File: src/rtl/loop_gain_scheduler_pkg.sv
//------------------------------------------------------------------------------
// Module   : loop_gain_scheduler_pkg
// Purpose  : Shared ADPLL definitions: scheduler state encoding and the
//            default loop-filter gain tables and fixed-point formats.
// Revision : 1.0 - initial release
//------------------------------------------------------------------------------
`default_nettype none

package loop_gain_scheduler_pkg;

    typedef enum logic [1:0] {
        ST_IDLE    = 2'd0,
        ST_ACQUIRE = 2'd1,
        ST_SETTLE  = 2'd2,
        ST_LOCKED  = 2'd3
    } lgs_state_e;

    // kp is Q2.1, ki is Q1.3; shared with the loop filter
    localparam int c_kp_width     = 3;
    localparam int c_kp_frac_bits = 1;
    localparam int c_ki_width     = 4;
    localparam int c_ki_frac_bits = 3;

    // Gear g occupies bits [g*width +: width]; gear 0 is the highest gain
    localparam logic [11:0] c_default_kp_table = 12'b001_001_010_011;
    localparam logic [15:0] c_default_ki_table = 16'b0001_0010_0100_0111;

endpackage

`default_nettype wire

File: src/rtl/loop_gain_scheduler_error_band_detect.sv
//------------------------------------------------------------------------------
// Module   : error_band_detect
// Purpose  : Classifies a signed phase error as in-band / out-of-lock using a
//            magnitude widened by one bit so the most negative code is large.
// Revision : 1.0 - initial release
//------------------------------------------------------------------------------
`default_nettype none

module error_band_detect #(
    parameter int ERROR_WIDTH   = 8,
    parameter int LOCK_THRESH   = 2,
    parameter int UNLOCK_THRESH = 16
) (
    input  logic [ERROR_WIDTH-1:0] i_error,
    output logic                   o_in_band,
    output logic                   o_out_of_lock
);

    localparam logic [ERROR_WIDTH:0] c_lock_thresh   = (ERROR_WIDTH+1)'(LOCK_THRESH);
    localparam logic [ERROR_WIDTH:0] c_unlock_thresh = (ERROR_WIDTH+1)'(UNLOCK_THRESH);

    logic [ERROR_WIDTH:0] w_err_ext;
    logic [ERROR_WIDTH:0] w_abs;

    assign w_err_ext     = {i_error[ERROR_WIDTH-1], i_error};
    assign w_abs         = w_err_ext[ERROR_WIDTH] ? ({(ERROR_WIDTH+1){1'b0}} - w_err_ext)
                                                  : w_err_ext;
    assign o_in_band     = (w_abs <= c_lock_thresh);
    assign o_out_of_lock = (w_abs > c_unlock_thresh);

endmodule

`default_nettype wire

File: src/rtl/loop_gain_scheduler.sv
//------------------------------------------------------------------------------
// Module   : loop_gain_scheduler
// Purpose  : ADPLL dynamic-gain scheduler: steps kp/ki down through gain gears
//            as the phase error settles, flags lock, and falls back on loss.
// Revision : 1.0 - initial release
//------------------------------------------------------------------------------
`default_nettype none

module loop_gain_scheduler
    import loop_gain_scheduler_pkg::*;
#(
    parameter int                            ERROR_WIDTH    = 8,
    parameter int                            KP_WIDTH       = c_kp_width,
    parameter int                            KI_WIDTH       = c_ki_width,
    parameter int                            NUM_GEARS      = 4,
    parameter int                            GEAR_WIDTH     = 2,
    parameter logic [NUM_GEARS*KP_WIDTH-1:0] KP_TABLE       = c_default_kp_table,
    parameter logic [NUM_GEARS*KI_WIDTH-1:0] KI_TABLE       = c_default_ki_table,
    parameter int                            LOCK_THRESH    = 2,
    parameter int                            UNLOCK_THRESH  = 16,
    parameter int                            LOCK_COUNT     = 16,
    parameter int                            SETTLE_SAMPLES = 4,
    parameter int                            CNT_WIDTH      = 8
) (
    input  logic                   gen_clk_i,
    input  logic                   reset_i,
    input  logic                   enable_i,
    input  logic                   error_valid_i,
    input  logic [ERROR_WIDTH-1:0] error_i,
    input  logic                   force_i,
    input  logic [GEAR_WIDTH-1:0]  force_gear_i,
    output logic [KP_WIDTH-1:0]    kp_o,
    output logic [KI_WIDTH-1:0]    ki_o,
    output logic [GEAR_WIDTH-1:0]  gear_o,
    output logic                   locked_o,
    output logic                   gear_change_o
);

    localparam logic [GEAR_WIDTH-1:0] c_last_gear   = GEAR_WIDTH'(NUM_GEARS-1);
    localparam logic [CNT_WIDTH-1:0]  c_run_last    = CNT_WIDTH'(LOCK_COUNT-1);
    localparam logic [CNT_WIDTH-1:0]  c_settle_last = CNT_WIDTH'(SETTLE_SAMPLES-1);

    lgs_state_e            r_state;
    logic [GEAR_WIDTH-1:0] r_gear;
    logic [KP_WIDTH-1:0]   r_kp;
    logic [KI_WIDTH-1:0]   r_ki;
    logic                  r_locked;
    logic                  r_gear_change;
    logic [CNT_WIDTH-1:0]  r_run_cnt;
    logic [CNT_WIDTH-1:0]  r_settle_cnt;

    logic                  w_in_band;
    logic                  w_out_of_lock;
    logic [GEAR_WIDTH-1:0] w_force_gear;
    logic [GEAR_WIDTH-1:0] w_gear_inc;

    function automatic logic [KP_WIDTH-1:0] kp_of(input logic [GEAR_WIDTH-1:0] g);
        return KP_TABLE[g*KP_WIDTH +: KP_WIDTH];
    endfunction

    function automatic logic [KI_WIDTH-1:0] ki_of(input logic [GEAR_WIDTH-1:0] g);
        return KI_TABLE[g*KI_WIDTH +: KI_WIDTH];
    endfunction

    function automatic logic [CNT_WIDTH-1:0] sat_inc(input logic [CNT_WIDTH-1:0] c);
        return (c == {CNT_WIDTH{1'b1}}) ? c : c + 1'b1;
    endfunction

    error_band_detect #(
        .ERROR_WIDTH   (ERROR_WIDTH),
        .LOCK_THRESH   (LOCK_THRESH),
        .UNLOCK_THRESH (UNLOCK_THRESH)
    ) u_band (
        .i_error       (error_i),
        .o_in_band     (w_in_band),
        .o_out_of_lock (w_out_of_lock)
    );

    assign w_force_gear = (force_gear_i > c_last_gear) ? c_last_gear : force_gear_i;
    assign w_gear_inc   = r_gear + 1'b1;

    // kp/ki are reloaded on every edge that moves the gear so they never lag it
    always_ff @(posedge gen_clk_i or posedge reset_i) begin
        if (reset_i) begin
            r_state       <= ST_IDLE;
            r_gear        <= '0;
            r_kp          <= kp_of('0);
            r_ki          <= ki_of('0);
            r_locked      <= 1'b0;
            r_gear_change <= 1'b0;
            r_run_cnt     <= '0;
            r_settle_cnt  <= '0;
        end else begin
            r_gear_change <= 1'b0;
            if (!enable_i) begin
                r_state       <= ST_IDLE;
                r_gear        <= '0;
                r_kp          <= kp_of('0);
                r_ki          <= ki_of('0);
                r_locked      <= 1'b0;
                r_run_cnt     <= '0;
                r_settle_cnt  <= '0;
                r_gear_change <= (r_gear != '0);
            end else if (force_i) begin
                r_state       <= ST_ACQUIRE;
                r_gear        <= w_force_gear;
                r_kp          <= kp_of(w_force_gear);
                r_ki          <= ki_of(w_force_gear);
                r_locked      <= 1'b0;
                r_run_cnt     <= '0;
                r_settle_cnt  <= '0;
                r_gear_change <= (w_force_gear != r_gear);
            end else begin
                case (r_state)
                    ST_IDLE: begin
                        r_state   <= ST_ACQUIRE;
                        r_run_cnt <= '0;
                    end
                    ST_ACQUIRE: begin
                        if (error_valid_i) begin
                            if (!w_in_band) begin
                                r_run_cnt <= '0;
                            end else if (r_run_cnt >= c_run_last) begin
                                r_run_cnt <= '0;
                                if (r_gear != c_last_gear) begin
                                    r_gear        <= w_gear_inc;
                                    r_kp          <= kp_of(w_gear_inc);
                                    r_ki          <= ki_of(w_gear_inc);
                                    r_gear_change <= 1'b1;
                                    r_settle_cnt  <= '0;
                                    r_state       <= ST_SETTLE;
                                end else begin
                                    r_locked <= 1'b1;
                                    r_state  <= ST_LOCKED;
                                end
                            end else begin
                                r_run_cnt <= sat_inc(r_run_cnt);
                            end
                        end
                    end
                    ST_SETTLE: begin
                        if (error_valid_i) begin
                            if (r_settle_cnt >= c_settle_last) begin
                                r_state      <= ST_ACQUIRE;
                                r_settle_cnt <= '0;
                                r_run_cnt    <= '0;
                            end else begin
                                r_settle_cnt <= sat_inc(r_settle_cnt);
                            end
                        end
                    end
                    ST_LOCKED: begin
                        if (error_valid_i && w_out_of_lock) begin
                            r_locked      <= 1'b0;
                            r_gear        <= '0;
                            r_kp          <= kp_of('0);
                            r_ki          <= ki_of('0);
                            r_gear_change <= (r_gear != '0);
                            r_settle_cnt  <= '0;
                            r_run_cnt     <= '0;
                            r_state       <= ST_SETTLE;
                        end
                    end
                    default: r_state <= ST_IDLE;
                endcase
            end
        end
    end

    assign kp_o          = r_kp;
    assign ki_o          = r_ki;
    assign gear_o        = r_gear;
    assign locked_o      = r_locked;
    assign gear_change_o = r_gear_change;

endmodule

`default_nettype wire

File: config.mk
export PLATFORM = ihp-sg13g2
export DESIGN_NAME = loop_gain_scheduler
export DESIGN_NICKNAME = d
export VERILOG_FILES = /design/src/rtl/loop_gain_scheduler_pkg.sv /design/src/rtl/loop_gain_scheduler_error_band_detect.sv /design/src/rtl/loop_gain_scheduler.sv
export SDC_FILE = /design/constraint.sdc
export NUM_CORES = 1
export LEC_CHECK = 0
export BUFFER_PORTS_ARGS = -buffer_cell sg13g2_buf_4
export CORE_MARGIN = 35
export CORE_UTILIZATION = 45
export DETAILED_ROUTE_END_ITERATION = 16
export GPL_ROUTABILITY_DRIVEN = 0
export PLACE_DENSITY = 0.69
export SETUP_SLACK_MARGIN = 0.5
export SYNTH_ARGS = -nofsm -noshare
export SYNTH_HDL_FRONTEND = slang
export SYNTH_SLANG_ARGS = --single-unit
File: constraint.sdc
create_clock -name gen_clk_i -period 1.96 [get_ports gen_clk_i]
set_input_delay 0.49 -clock gen_clk_i [delete_from_list [all_inputs] [get_ports gen_clk_i]]
set_output_delay 0.49 -clock gen_clk_i [all_outputs]
set_load 0.005 [all_outputs]
==> summary.md, run 1 <==
| Metric | Value |
|---|---|
| Die area | 19600 um2 |
| Highest metal layer with signal wires | Metal4 |
| Hold Path Class | flip-flop to flip-flop |
| Clock share of power | 20.8% |
| Vias/cell | 6.65 |
| Wire length on Metal3 | 2.17 mm |
| Sequential power share | 60.8% |
| Row count | 17 |
| H-tree depth | 2 |
| Leakage | 126 nW |
| Post-Route Skew | 0.00246 ns |
| CTS tree | done |
| IO buf count | 23 |
| Max Root-Sink Buffers | 2 |
| Grt ovf | 0 |
| Run status | finished clean |
| Worst slew pin tran | 0.319 ns |
| Setup violations, final | 0 |
| Total track usage | 3.58% |
| Io pins | 26 |
| Net Switching | 0.153 mW |
| Fillers | 259 |
| Yosys warns | 1 |
| Critical path endpoint category | flip-flop |
| Pwr dens | 299 nW/um2 |
| Largest fanout on the critical path | 5 |
| Largest area contributor in the netlist | dfrbpq_1 |
| ANT nets after route | 0 |
| Vias | 1276 |
| CTS root buf | buf_4 |
| Nets | 209 |
| Mapped Cells | 160 |
| Initial Utilization | 49.3% |
| Die H | 140 um |
| Logic pwr share | 18.4% |
| Slew headroom | 87.3% |
| Routed WL per cell | 26.7 um |
| Worst path required time | 2.02 ns |
| Cell Area, Synth | 2210 um2 |
| Crit path time final | 1.43 ns |
| Startpoint types | primary input |
| Clock-pin slew on the worst setup and hold paths | 0.04 ns |
| Worst-skew pair later-pin latency | 0.18 ns |
| VDD IR-drop max | 1.22 mV |
| Setup TNS | 0 ns |
| Synthesis-to-finish area growth | 20.5% |
| Num CTS Buffers | 5 |
| DR iter-0 viols | 79 |
| Crit path DAT | 1.49 ns |
| Most used DFF post-synth | dfrbpq_1 |
| DR WL Metal4 | 270 um |
| Fin crit share | 72.8% |
| Max incr delay on CP | 0.26 ns |
| Endpoints failing hold | 0 |
| Top cell type's share of synthesized area | 35.5% |
| Mean Syn Cell Area | 13.8 um2 |
| Metal2 wire length | 2.68 mm |
| Routed WL | 5.12 mm |
| Hold Buf Count CTS | 0 |
| Maximum clock frequency | 0.701 GHz |
| Critical Path Most Common Cell | a21o_1 |
| Switching Fraction | 19.3% |
| Max-fanout violation count | 0 |
| P_int | 0.642 mW |
| Worst path cell trace | buf_16 > or4_2 > a21o_1 > a21o_1 > o21ai_1 > buf_2 > mux2_1 |
| Layout cell share with drive strength beyond 1 | 18.8% |
| Final Slew Violations | 0 |
| Largest net degree at the start of global routing | 9 |
| First-pass GRT wire length | 7.98 mm |
| Critical path class | primary input to flip-flop |
| Hpwl dp | 4.26 mm |
| Slowest CP cell | or4_2 |
| Util after Layout | 59.4% |
| Vias in the first global route | 1272 |
| RSZ-0062 raised after global routing | yes |
| Sequential area share after synthesis | 35.5% |
| Clock sinks | 16 |
| DRC viols | 0 |
| Max-cap violations | 0 |
| Antenna cells | 0 |
| Drt pass-1 iters | 4 |
| Synthesized flop and latch total | 16 |
| Total core area | 4470 um2 |
| Chip Width | 140 um |
| Top cells by area, synth | dfrbpq_1 36%, o21ai_1 6.6%, nand3_1 4.5%, mux2_1 4.1%, nor3_1 4.1% |
| Tap Cells | 0 |
| Initial antenna violation count | 0 |
| Post-synth cell types | 31 |
[flip-flops by register name, summed over array words and instances, names as in the netlist]
signal,count
r_run_cnt,4
gear_o,2
ki_o,2
kp_o,2
r_settle_cnt,2
r_state,2
gear_change_o,1
locked_o,1
[layout make-up]
class / count / area (um2) / share of cell area [%]
Tie cell: 2 / 14.5 / 0.546
Timing Repair Buffer: 35 / 454 / 17.1
Sequential cell: 16 / 784 / 29.5
Inverter: 9 / 49.0 / 1.84
Multi-Input combinational cell: 125 / 1280 / 48.3
Clock buffer: 5 / 72.6 / 2.73
[critical path: cells and delay by family]
family,cells,cell delay (ns)
AO/OA/AOI/OAI,3,0.38
AND/OR/NAND/NOR,1,0.26
buffers and inverters,2,0.19
multiplexers,1,0.17
[Yosys cell counts (3+ instances only)]
| library cell | number |
|---|---|
| a21oi_1 | 9 |
| a221oi_1 | 3 |
| nand3_1 | 11 |
| dfrbpq_1 | 16 |
| nand4_1 | 4 |
| nand2_1 | 11 |
| nor3_1 | 10 |
| nor2_1 | 10 |
| and2_1 | 5 |
| buf_1 | 6 |
| nor2b_1 | 3 |
| nand2b_1 | 7 |
| o21ai_1 | 16 |
| a22oi_1 | 4 |
| a21o_1 | 5 |
| inv_1 | 9 |
| mux2_1 | 5 |
| or2_1 | 4 |
| xnor2_1 | 3 |
| nor4_1 | 5 |
[final timing paths]
path	cells past startpoint	from	slack [ns]	to
min in group asynchronous	2	reset_i	0.53	r_state[0]$_DFFE_PP0P_
hold / removal	2	locked_o$_DFFE_PP0P_	0.29	locked_o$_DFFE_PP0P_
setup reg to reg	5	r_run_cnt[2]$_DFFE_PP0P_	0.64	kp_o[1]$_DFFE_PP1P_
max in group asynchronous	3	reset_i	1.14	gear_o[0]$_DFFE_PP0P_
setup / recovery	7	error_i[2]	0.53	kp_o[1]$_DFFE_PP1P_
hold reg to reg	2	locked_o$_DFFE_PP0P_	0.29	locked_o$_DFFE_PP0P_
[power by group through the flow]
stage	Sequential, mW	Clock, mW	Combinational, mW
global route	0.486	0.183	0.161
global placement	0.488	0	0.139
finish	0.484	0.165	0.146
floorplan	0.483	0	0.0789
CTS	0.485	0.168	0.144
detailed placement	0.489	0	0.142
[placed cells by master (no fill, tap or decap)]
cell,netlist,routed
a21o_1,5,5
a21oi_1,9,9
a21oi_2,1,1
a221oi_1,3,3
a22oi_1,4,4
and2_1,5,5
and3_1,1,1
and4_2,1,1
buf_1,6,11
buf_16,0,1
buf_2,1,1
buf_4,2,27
dfrbpq_1,16,16
inv_1,9,9
mux2_1,5,5
nand2_1,11,11
nand2b_1,7,7
nand3_1,11,11
nand3b_1,1,1
nand4_1,4,4
nor2_1,10,10
nor2b_1,3,3
nor3_1,10,10
nor4_1,5,5
nor4_2,2,2
o21ai_1,16,16
or2_1,4,4
or3_2,2,2
or4_2,1,1
tielo,1,2
xnor2_1,3,3
xor2_1,1,1
[per-layer routing]
metal   GRT usage [%]  vias up
Metal1              -      650
Metal2           9.03      570
Metal3           5.54       56
Metal4          0.113        0
Metal5              0        -
[timing repair]
| action | in CTS | in global routing |
|---|---|---|
| resized for setup | 0 | 2 |
| setup buffers | 1 | 2 |
| gates cloned | 0 | 0 |
| pin swaps | 1 | 2 |
| setup endpoints to repair | 5 | 6 |
[per-stage QoR]
step	hold WS (ns)	area [um2]	setup WS, ns	total power [mW]	std cells
detailed placement	0.283	2530	0.216	0.632	184
global route	0.318	2660	0.488	0.831	192
finish	0.294	2660	0.533	0.796	192
floorplan	0.268	2210	0.476	0.562	161
global placement	0.285	2530	0.222	0.627	184
CTS	0.294	2610	0.524	0.797	190
[cell families (layout without fill, tap and decap cells)]
| family | count (synthesis) | in the layout | synth area share [%] |
|---|---|---|---|
| multiplexers | 5 | 5 | 4.11 |
| AND/OR/NAND/NOR | 78 | 78 | 33.7 |
| flip-flops | 16 | 16 | 35.5 |
| other | 1 | 2 | 0.329 |
| XOR/XNOR | 4 | 4 | 2.63 |
| buffers and inverters | 18 | 49 | 5.92 |
| AO/OA/AOI/OAI | 38 | 38 | 17.8 |
Note: power is estimated with default switching activity, not from simulation.
==> run 2, diff against run 1 <==
==> constraint.sdc (replaced) <==
create_clock -name gen_clk_i -period 1.5 [get_ports gen_clk_i]
set_input_delay 0.375 -clock gen_clk_i [delete_from_list [all_inputs] [get_ports gen_clk_i]]
set_output_delay 0.375 -clock gen_clk_i [all_outputs]
set_load 0.005 [all_outputs]
==> summary.md, run 2 (synthesis results as in run 1) <==
| Metric | Value |
|---|---|
| Run status | finished clean |
| Hold Path Class | flip-flop to flip-flop |
| Chip Width | 140 um |
| Final Slew Violations | 0 |
| Vias/cell | 6.38 |
| Initial antenna violation count | 0 |
| Max incr delay on CP | 0.25 ns |
| Row count | 17 |
| Worst slew pin tran | 0.213 ns |
| Grt ovf | 0 |
| Clock share of power | 19.9% |
| Wire length on Metal3 | 2.13 mm |
| Routed WL | 5.22 mm |
| Max-fanout violation count | 0 |
| Max-cap violations | 0 |
| Total core area | 4470 um2 |
| Multi-input logic area | 1360 um2 |
| Worst-skew pair later-pin latency | 0.18 ns |
| IO buf count | 23 |
| Metal2 wire length | 2.87 mm |
| Maximum clock frequency | 0.762 GHz |
| Reg area | 787 um2 |
| Leakage | 114 nW |
| RSZ-0062 raised after global routing | yes |
| Util after Layout | 65.9% |
| Hold depth | 2 |
| Crit path time final | 1.31 ns |
| CTS tree | done |
| Commonest non-fill, non-tap cell in the layout | buf_4 |
| Net Switching | 0.198 mW |
| Layout cell share with drive strength beyond 1 | 27.6% |
| Io pins | 26 |
| Tap Cells | 0 |
| ANT nets after route | 0 |
| Hpwl dp | 4.03 mm |
| Worst path cell trace | buf_16 > or4_2 > buf_2 > a21oi_2 > nor4_2 > o21ai_1 > buf_2 > mux2_1 |
| Largest register by flop count | r_run_cnt |
| Fillers | 234 |
| Nets | 227 |
| Setup TNS | 0 ns |
| First-pass GRT wire length | 7.60 mm |
| Reg2Reg Depth | 8 |
| Sequential power share | 60.1% |
| Initial Utilization | 49.3% |
| Die H | 140 um |
| Max Root-Sink Buffers | 2 |
| Die area | 19600 um2 |
| P_int | 0.858 mW |
| Antenna cells | 0 |
| Post-Route Skew | 0.00180 ns |
| Routed WL per cell | 24.9 um |
| Largest fanout on the critical path | 5 |
| Fin crit share | 87.5% |
| Switching Fraction | 18.8% |
| DRC viols | 0 |
| Drt pass-1 iters | 4 |
| Total power | 1.06 mW |
| Crit path DAT | 1.37 ns |
| H-tree depth | 2 |
| Logic pwr share | 20.1% |
| DR WL Metal4 | 225 um |
| Endpoints failing hold | 0 |
| Total track usage | 3.37% |
| Critical Path Most Common Cell | buf_2 |
| Critical path class | primary input to flip-flop |
| Worst path required time | 1.56 ns |
| DR iter-0 viols | 60 |
| Synthesis-to-finish area growth | 33.6% |
| CTS root buf | buf_4 |
| VDD IR-drop max | 2.10 mV |
| Largest register FFs | 4 |
| Vias | 1339 |
| Slew headroom | 91.5% |
| Num CTS Buffers | 5 |
| Slowest CP cell | or4_2 |
| Clock-pin slew on the worst setup and hold paths | 0.03 ns |
| Largest net degree at the start of global routing | 9 |
| Critical path endpoint category | flip-flop |
| Most frequent cells in the layout | 25 x buf_4, 22 x buf_1, 16 x o21ai_1, 14 x dfrbpq_1 |
| Pwr dens | 358 nW/um2 |
| Vias in the first global route | 1226 |
| Setup violations, final | 0 |
| Startpoint types | primary input |
| Clock sinks | 16 |
-- run 2: critical path, delay by kind of cell --
kind | cells | cell delay (ns)
multiplexers | 1 | 0.18
AND/OR/NAND/NOR | 2 | 0.31
AO/OA/AOI/OAI | 2 | 0.22
buffers and inverters | 3 | 0.29
-- run 2: worst paths after layout --
path	slack [ns]	start	to
max	0.19	error_i[3]	ki_o[0]$_DFFE_PP1P_
min	0.31	r_settle_cnt[0]$_DFFE_PP0P_	r_settle_cnt[0]$_DFFE_PP0P_
max reg2reg	0.36	r_state[1]$_DFFE_PP0P_	locked_o$_DFFE_PP0P_
min reg2reg	0.31	r_settle_cnt[0]$_DFFE_PP0P_	r_settle_cnt[0]$_DFFE_PP0P_
max in group asynchronous	0.75	reset_i	ki_o[1]$_DFFE_PP1P_
min in group asynchronous	0.47	reset_i	r_settle_cnt[1]$_DFFE_PP0P_
-- run 2: layer usage --
layer | vias to the layer above | track usage [%] | share of wire (%)
Metal3 | 46 | 5.18 | 41
Metal2 | 611 | 8.65 | 55
Metal4 | 0 | 0 | 4.3
Metal1 | 682 | - | -
Metal5 | - | 0 | 0
-- run 2: metrics by stage --
stage,std cells,setup slack [ns],area (um2),hold WS (ns)
2_1_floorplan,161,0.131,2270,0.268
6_report,210,0.188,2950,0.310
4_1_cts,201,0.213,2800,0.309
3_3_place_gp,191,0.0407,2600,0.292
5_1_grt,210,0.143,2950,0.329
3_5_place_dp,191,0.0165,2600,0.297
-- run 2: power groups by stage --
stage	combinational (mW)	sequential [mW]	clock, mW
CTS	0.200	0.633	0.216
global placement	0.186	0.637	0
floorplan	0.108	0.631	0
global route	0.233	0.637	0.231
detailed placement	0.189	0.638	0
finish	0.212	0.634	0.210
-- run 2: layout make-up --
type	count	area share, %
tie	2	0.493
inverter	9	1.66
timing repair buffer	53	22.4
sequential	16	26.7
multi-input combinational	125	46.3
clock buffer	5	2.46
-- run 2: repair_timing --
action                     in CTS  in global routing
pin swaps                       9                 12
resized for setup              12                 16
hold endpoints to repair        0                  0
setup buffers                   5                  9
hold buffers                    0                  0
setup endpoints to repair      17                 17
==> run 3, diff against run 2 <==
==> constraint.sdc (replaced) <==
create_clock -name gen_clk_i -period 1.7 [get_ports gen_clk_i]
set_input_delay 0.425 -clock gen_clk_i [delete_from_list [all_inputs] [get_ports gen_clk_i]]
set_output_delay 0.425 -clock gen_clk_i [all_outputs]
set_load 0.005 [all_outputs]
==> summary.md, run 3 (synthesis results as in run 1) <==
| Metric | Value |
|---|---|
| Run status | finished clean |
| Cell Area, Placed | 2550 um2 |
| Vias | 1360 |
| Fin crit share | 79.1% |
| Worst path cell trace | buf_16 > or4_2 > a21o_1 > a21o_1 > o21ai_1 > buf_2 > mux2_1 |
| Max Root-Sink Buffers | 2 |
| Hold Path Class | flip-flop to flip-flop |
| Logic pwr share | 19.6% |
| Crit path buf inv count | 2 |
| DR iter-0 viols | 90 |
| Critical path class | primary input to flip-flop |
| Pwr dens | 322 nW/um2 |
| Die H | 140 um |
| RSZ-0062 raised after global routing | yes |
| Die area | 19600 um2 |
| Io pins | 26 |
| CTS tree | done |
| Critical path depth | 7 |
| Critical Path Most Common Cell | a21o_1 |
| First-pass GRT wire length | 8.34 mm |
| Sequential power share | 59.8% |
| Vias/cell | 6.51 |
| Worst-skew pair later-pin latency | 0.18 ns |
| Slowest CP cell | or4_2 |
| Hpwl dp | 4.15 mm |
| Largest register FFs | 4 |
| Worst Setup SP | error_i[3] |
| Crit path time final | 1.34 ns |
| Crit path DAT | 1.41 ns |
| Slew headroom | 90.7% |
| Grt ovf | 0 |
| VDD IR-drop max | 2.17 mV |
| Startpoint types | primary input |
| Clock share of power | 20.6% |
| Maximum clock frequency | 0.744 GHz |
| Leakage | 115 nW |
| Worst slew pin tran | 0.232 ns |
| Largest net degree at the start of global routing | 9 |
| Total core area | 4470 um2 |
| IO buf count | 23 |
| Hold Buf Count CTS | 0 |
| Total track usage | 3.73% |
| Post-Route Skew | 0.00425 ns |
| Routed WL | 5.45 mm |
| Max incr delay on CP | 0.25 ns |
| Worst reg2reg endpoint | gear_o[0]$_DFFE_PP0P_ |
| Antenna cells | 0 |
| Net Switching | 0.184 mW |
| Vias in the first global route | 1320 |
| Critical R2R Launch | r_state[1]$_DFFE_PP0P_ |
| Initial Utilization | 49.3% |
| CTS root buf | buf_4 |
| Worst path required time | 1.76 ns |
| Max-cap violations | 0 |
| Largest fanout on the critical path | 5 |
| Initial antenna violation count | 0 |
| DRC viols | 0 |
| Most frequent cells in the layout | 29 x buf_4, 18 x buf_1, 16 x o21ai_1, 16 x dfrbpq_1 |
| H-tree depth | 2 |
| Reg2Reg Setup Slack | 0.47 ns |
| Drt pass-1 iters | 4 |
| Post-route cell area | 2910 um2 |
| Family with the most delay on the worst path | compound AO/OA/AOI/OAI gates |
| Worst Setup EP | gear_o[0]$_DFFE_PP0P_ |
| Setup TNS | 0 ns |
| Critical path endpoint category | flip-flop |
| Reg2Reg Depth | 7 |
| Layout cell share with drive strength beyond 1 | 27.3% |
| Clock sinks | 16 |
| Num CTS Buffers | 5 |
| Clock-pin slew on the worst setup and hold paths | 0.04 ns |
| P_int | 0.752 mW |
| Final Slew Violations | 0 |
| Synthesis-to-finish area growth | 31.7% |
| Nets | 226 |
| Routed WL per cell | 26.1 um |
| Tap Cells | 0 |
| Row count | 17 |
| Endpoints failing hold | 0 |
| Commonest non-fill, non-tap cell in the layout | buf_4 |
| Fillers | 238 |
| ANT nets after route | 0 |
| Chip Width | 140 um |
| Max-fanout violation count | 0 |
| Largest register by flop count | r_run_cnt |
| Setup violations, final | 0 |
| Switching Fraction | 19.7% |
-- run 3: changes by cell type in the layout (fill, tap and decap cells not counted), sizes merged --
cell	delta
buf	-1
-- run 3: worst min-delay path by stage --
| stage | from | to | cells past startpoint |
|---|---|---|---|
| 2_1_floorplan | r_settle_cnt[0]$_DFFE_PP0P_ | r_settle_cnt[0]$_DFFE_PP0P_ | 2 |
| 3_3_place_gp | r_settle_cnt[0]$_DFFE_PP0P_ | r_settle_cnt[0]$_DFFE_PP0P_ | 2 |
| 3_5_place_dp | r_settle_cnt[0]$_DFFE_PP0P_ | r_settle_cnt[0]$_DFFE_PP0P_ | 2 |
| 4_1_cts | r_settle_cnt[0]$_DFFE_PP0P_ | r_settle_cnt[0]$_DFFE_PP0P_ | 2 |
| 5_1_grt | ki_o[0]$_DFFE_PP1P_ | ki_o[0]$_DFFE_PP1P_ | 1 |
| 6_report | r_settle_cnt[0]$_DFFE_PP0P_ | r_settle_cnt[0]$_DFFE_PP0P_ | 2 |
-- run 3: metrics by stage --
stage	total power, mW	instances	hold WS [ns]	util [%]	setup slack, ns
floorplan	0.648	161	0.268	-	0.281
global placement	0.724	185	0.290	57.1	0.110
detailed placement	0.728	185	0.294	57.1	0.0945
CTS	0.934	201	0.303	62.5	0.372
global route	0.979	209	0.328	65.0	0.339
finish	0.936	209	0.317	65.0	0.355
-- run 3: power by group through the flow --
stage               clock (mW)  sequential (mW)  combinational (mW)
finish                   0.192            0.560               0.183
global route             0.216            0.563               0.201
CTS                      0.198            0.561               0.175
detailed placement           0            0.566               0.163
global placement             0            0.565               0.159
floorplan                    0            0.556              0.0915
-- run 3: tightest hold or removal path, cell delays in order, from the launching register on --
cell	delay [ns]
dfrbpq_1	0.19
a21oi_1	0.06
a21oi_2	0.03
-- run 3: layout make-up --
cell class	instances	area (um2)	area share [%]
Multi-Input combinational cell	125	1350	46.5
Sequential cell	16	784	27.0
Tie cell	2	14.5	0.499
Clock buffer	5	72.6	2.50
Inverter	9	49.0	1.69
Timing Repair Buffer	52	635	21.8
-- run 3: repair_timing --
action | in CTS | in global routing
gates cloned | 0 | 0
setup buffers | 11 | 8
endpoints found under the hold margin | 0 | 0
setup endpoints to repair | 13 | 17
gates resized for setup | 12 | 10
pin swaps | 11 | 15
-- run 3: routing by layer --
| metal | vias to the layer above | part of all wire [%] | global-route usage [%] | wire length, um |
|---|---|---|---|---|
| Metal4 | 0 | 3.5 | 0 | 188 |
| Metal1 | 682 | - | - | - |
| Metal5 | - | 0 | 0 | 0 |
| Metal2 | 630 | 58 | 9.89 | 3170 |
| Metal3 | 48 | 38 | 5.50 | 2090 |
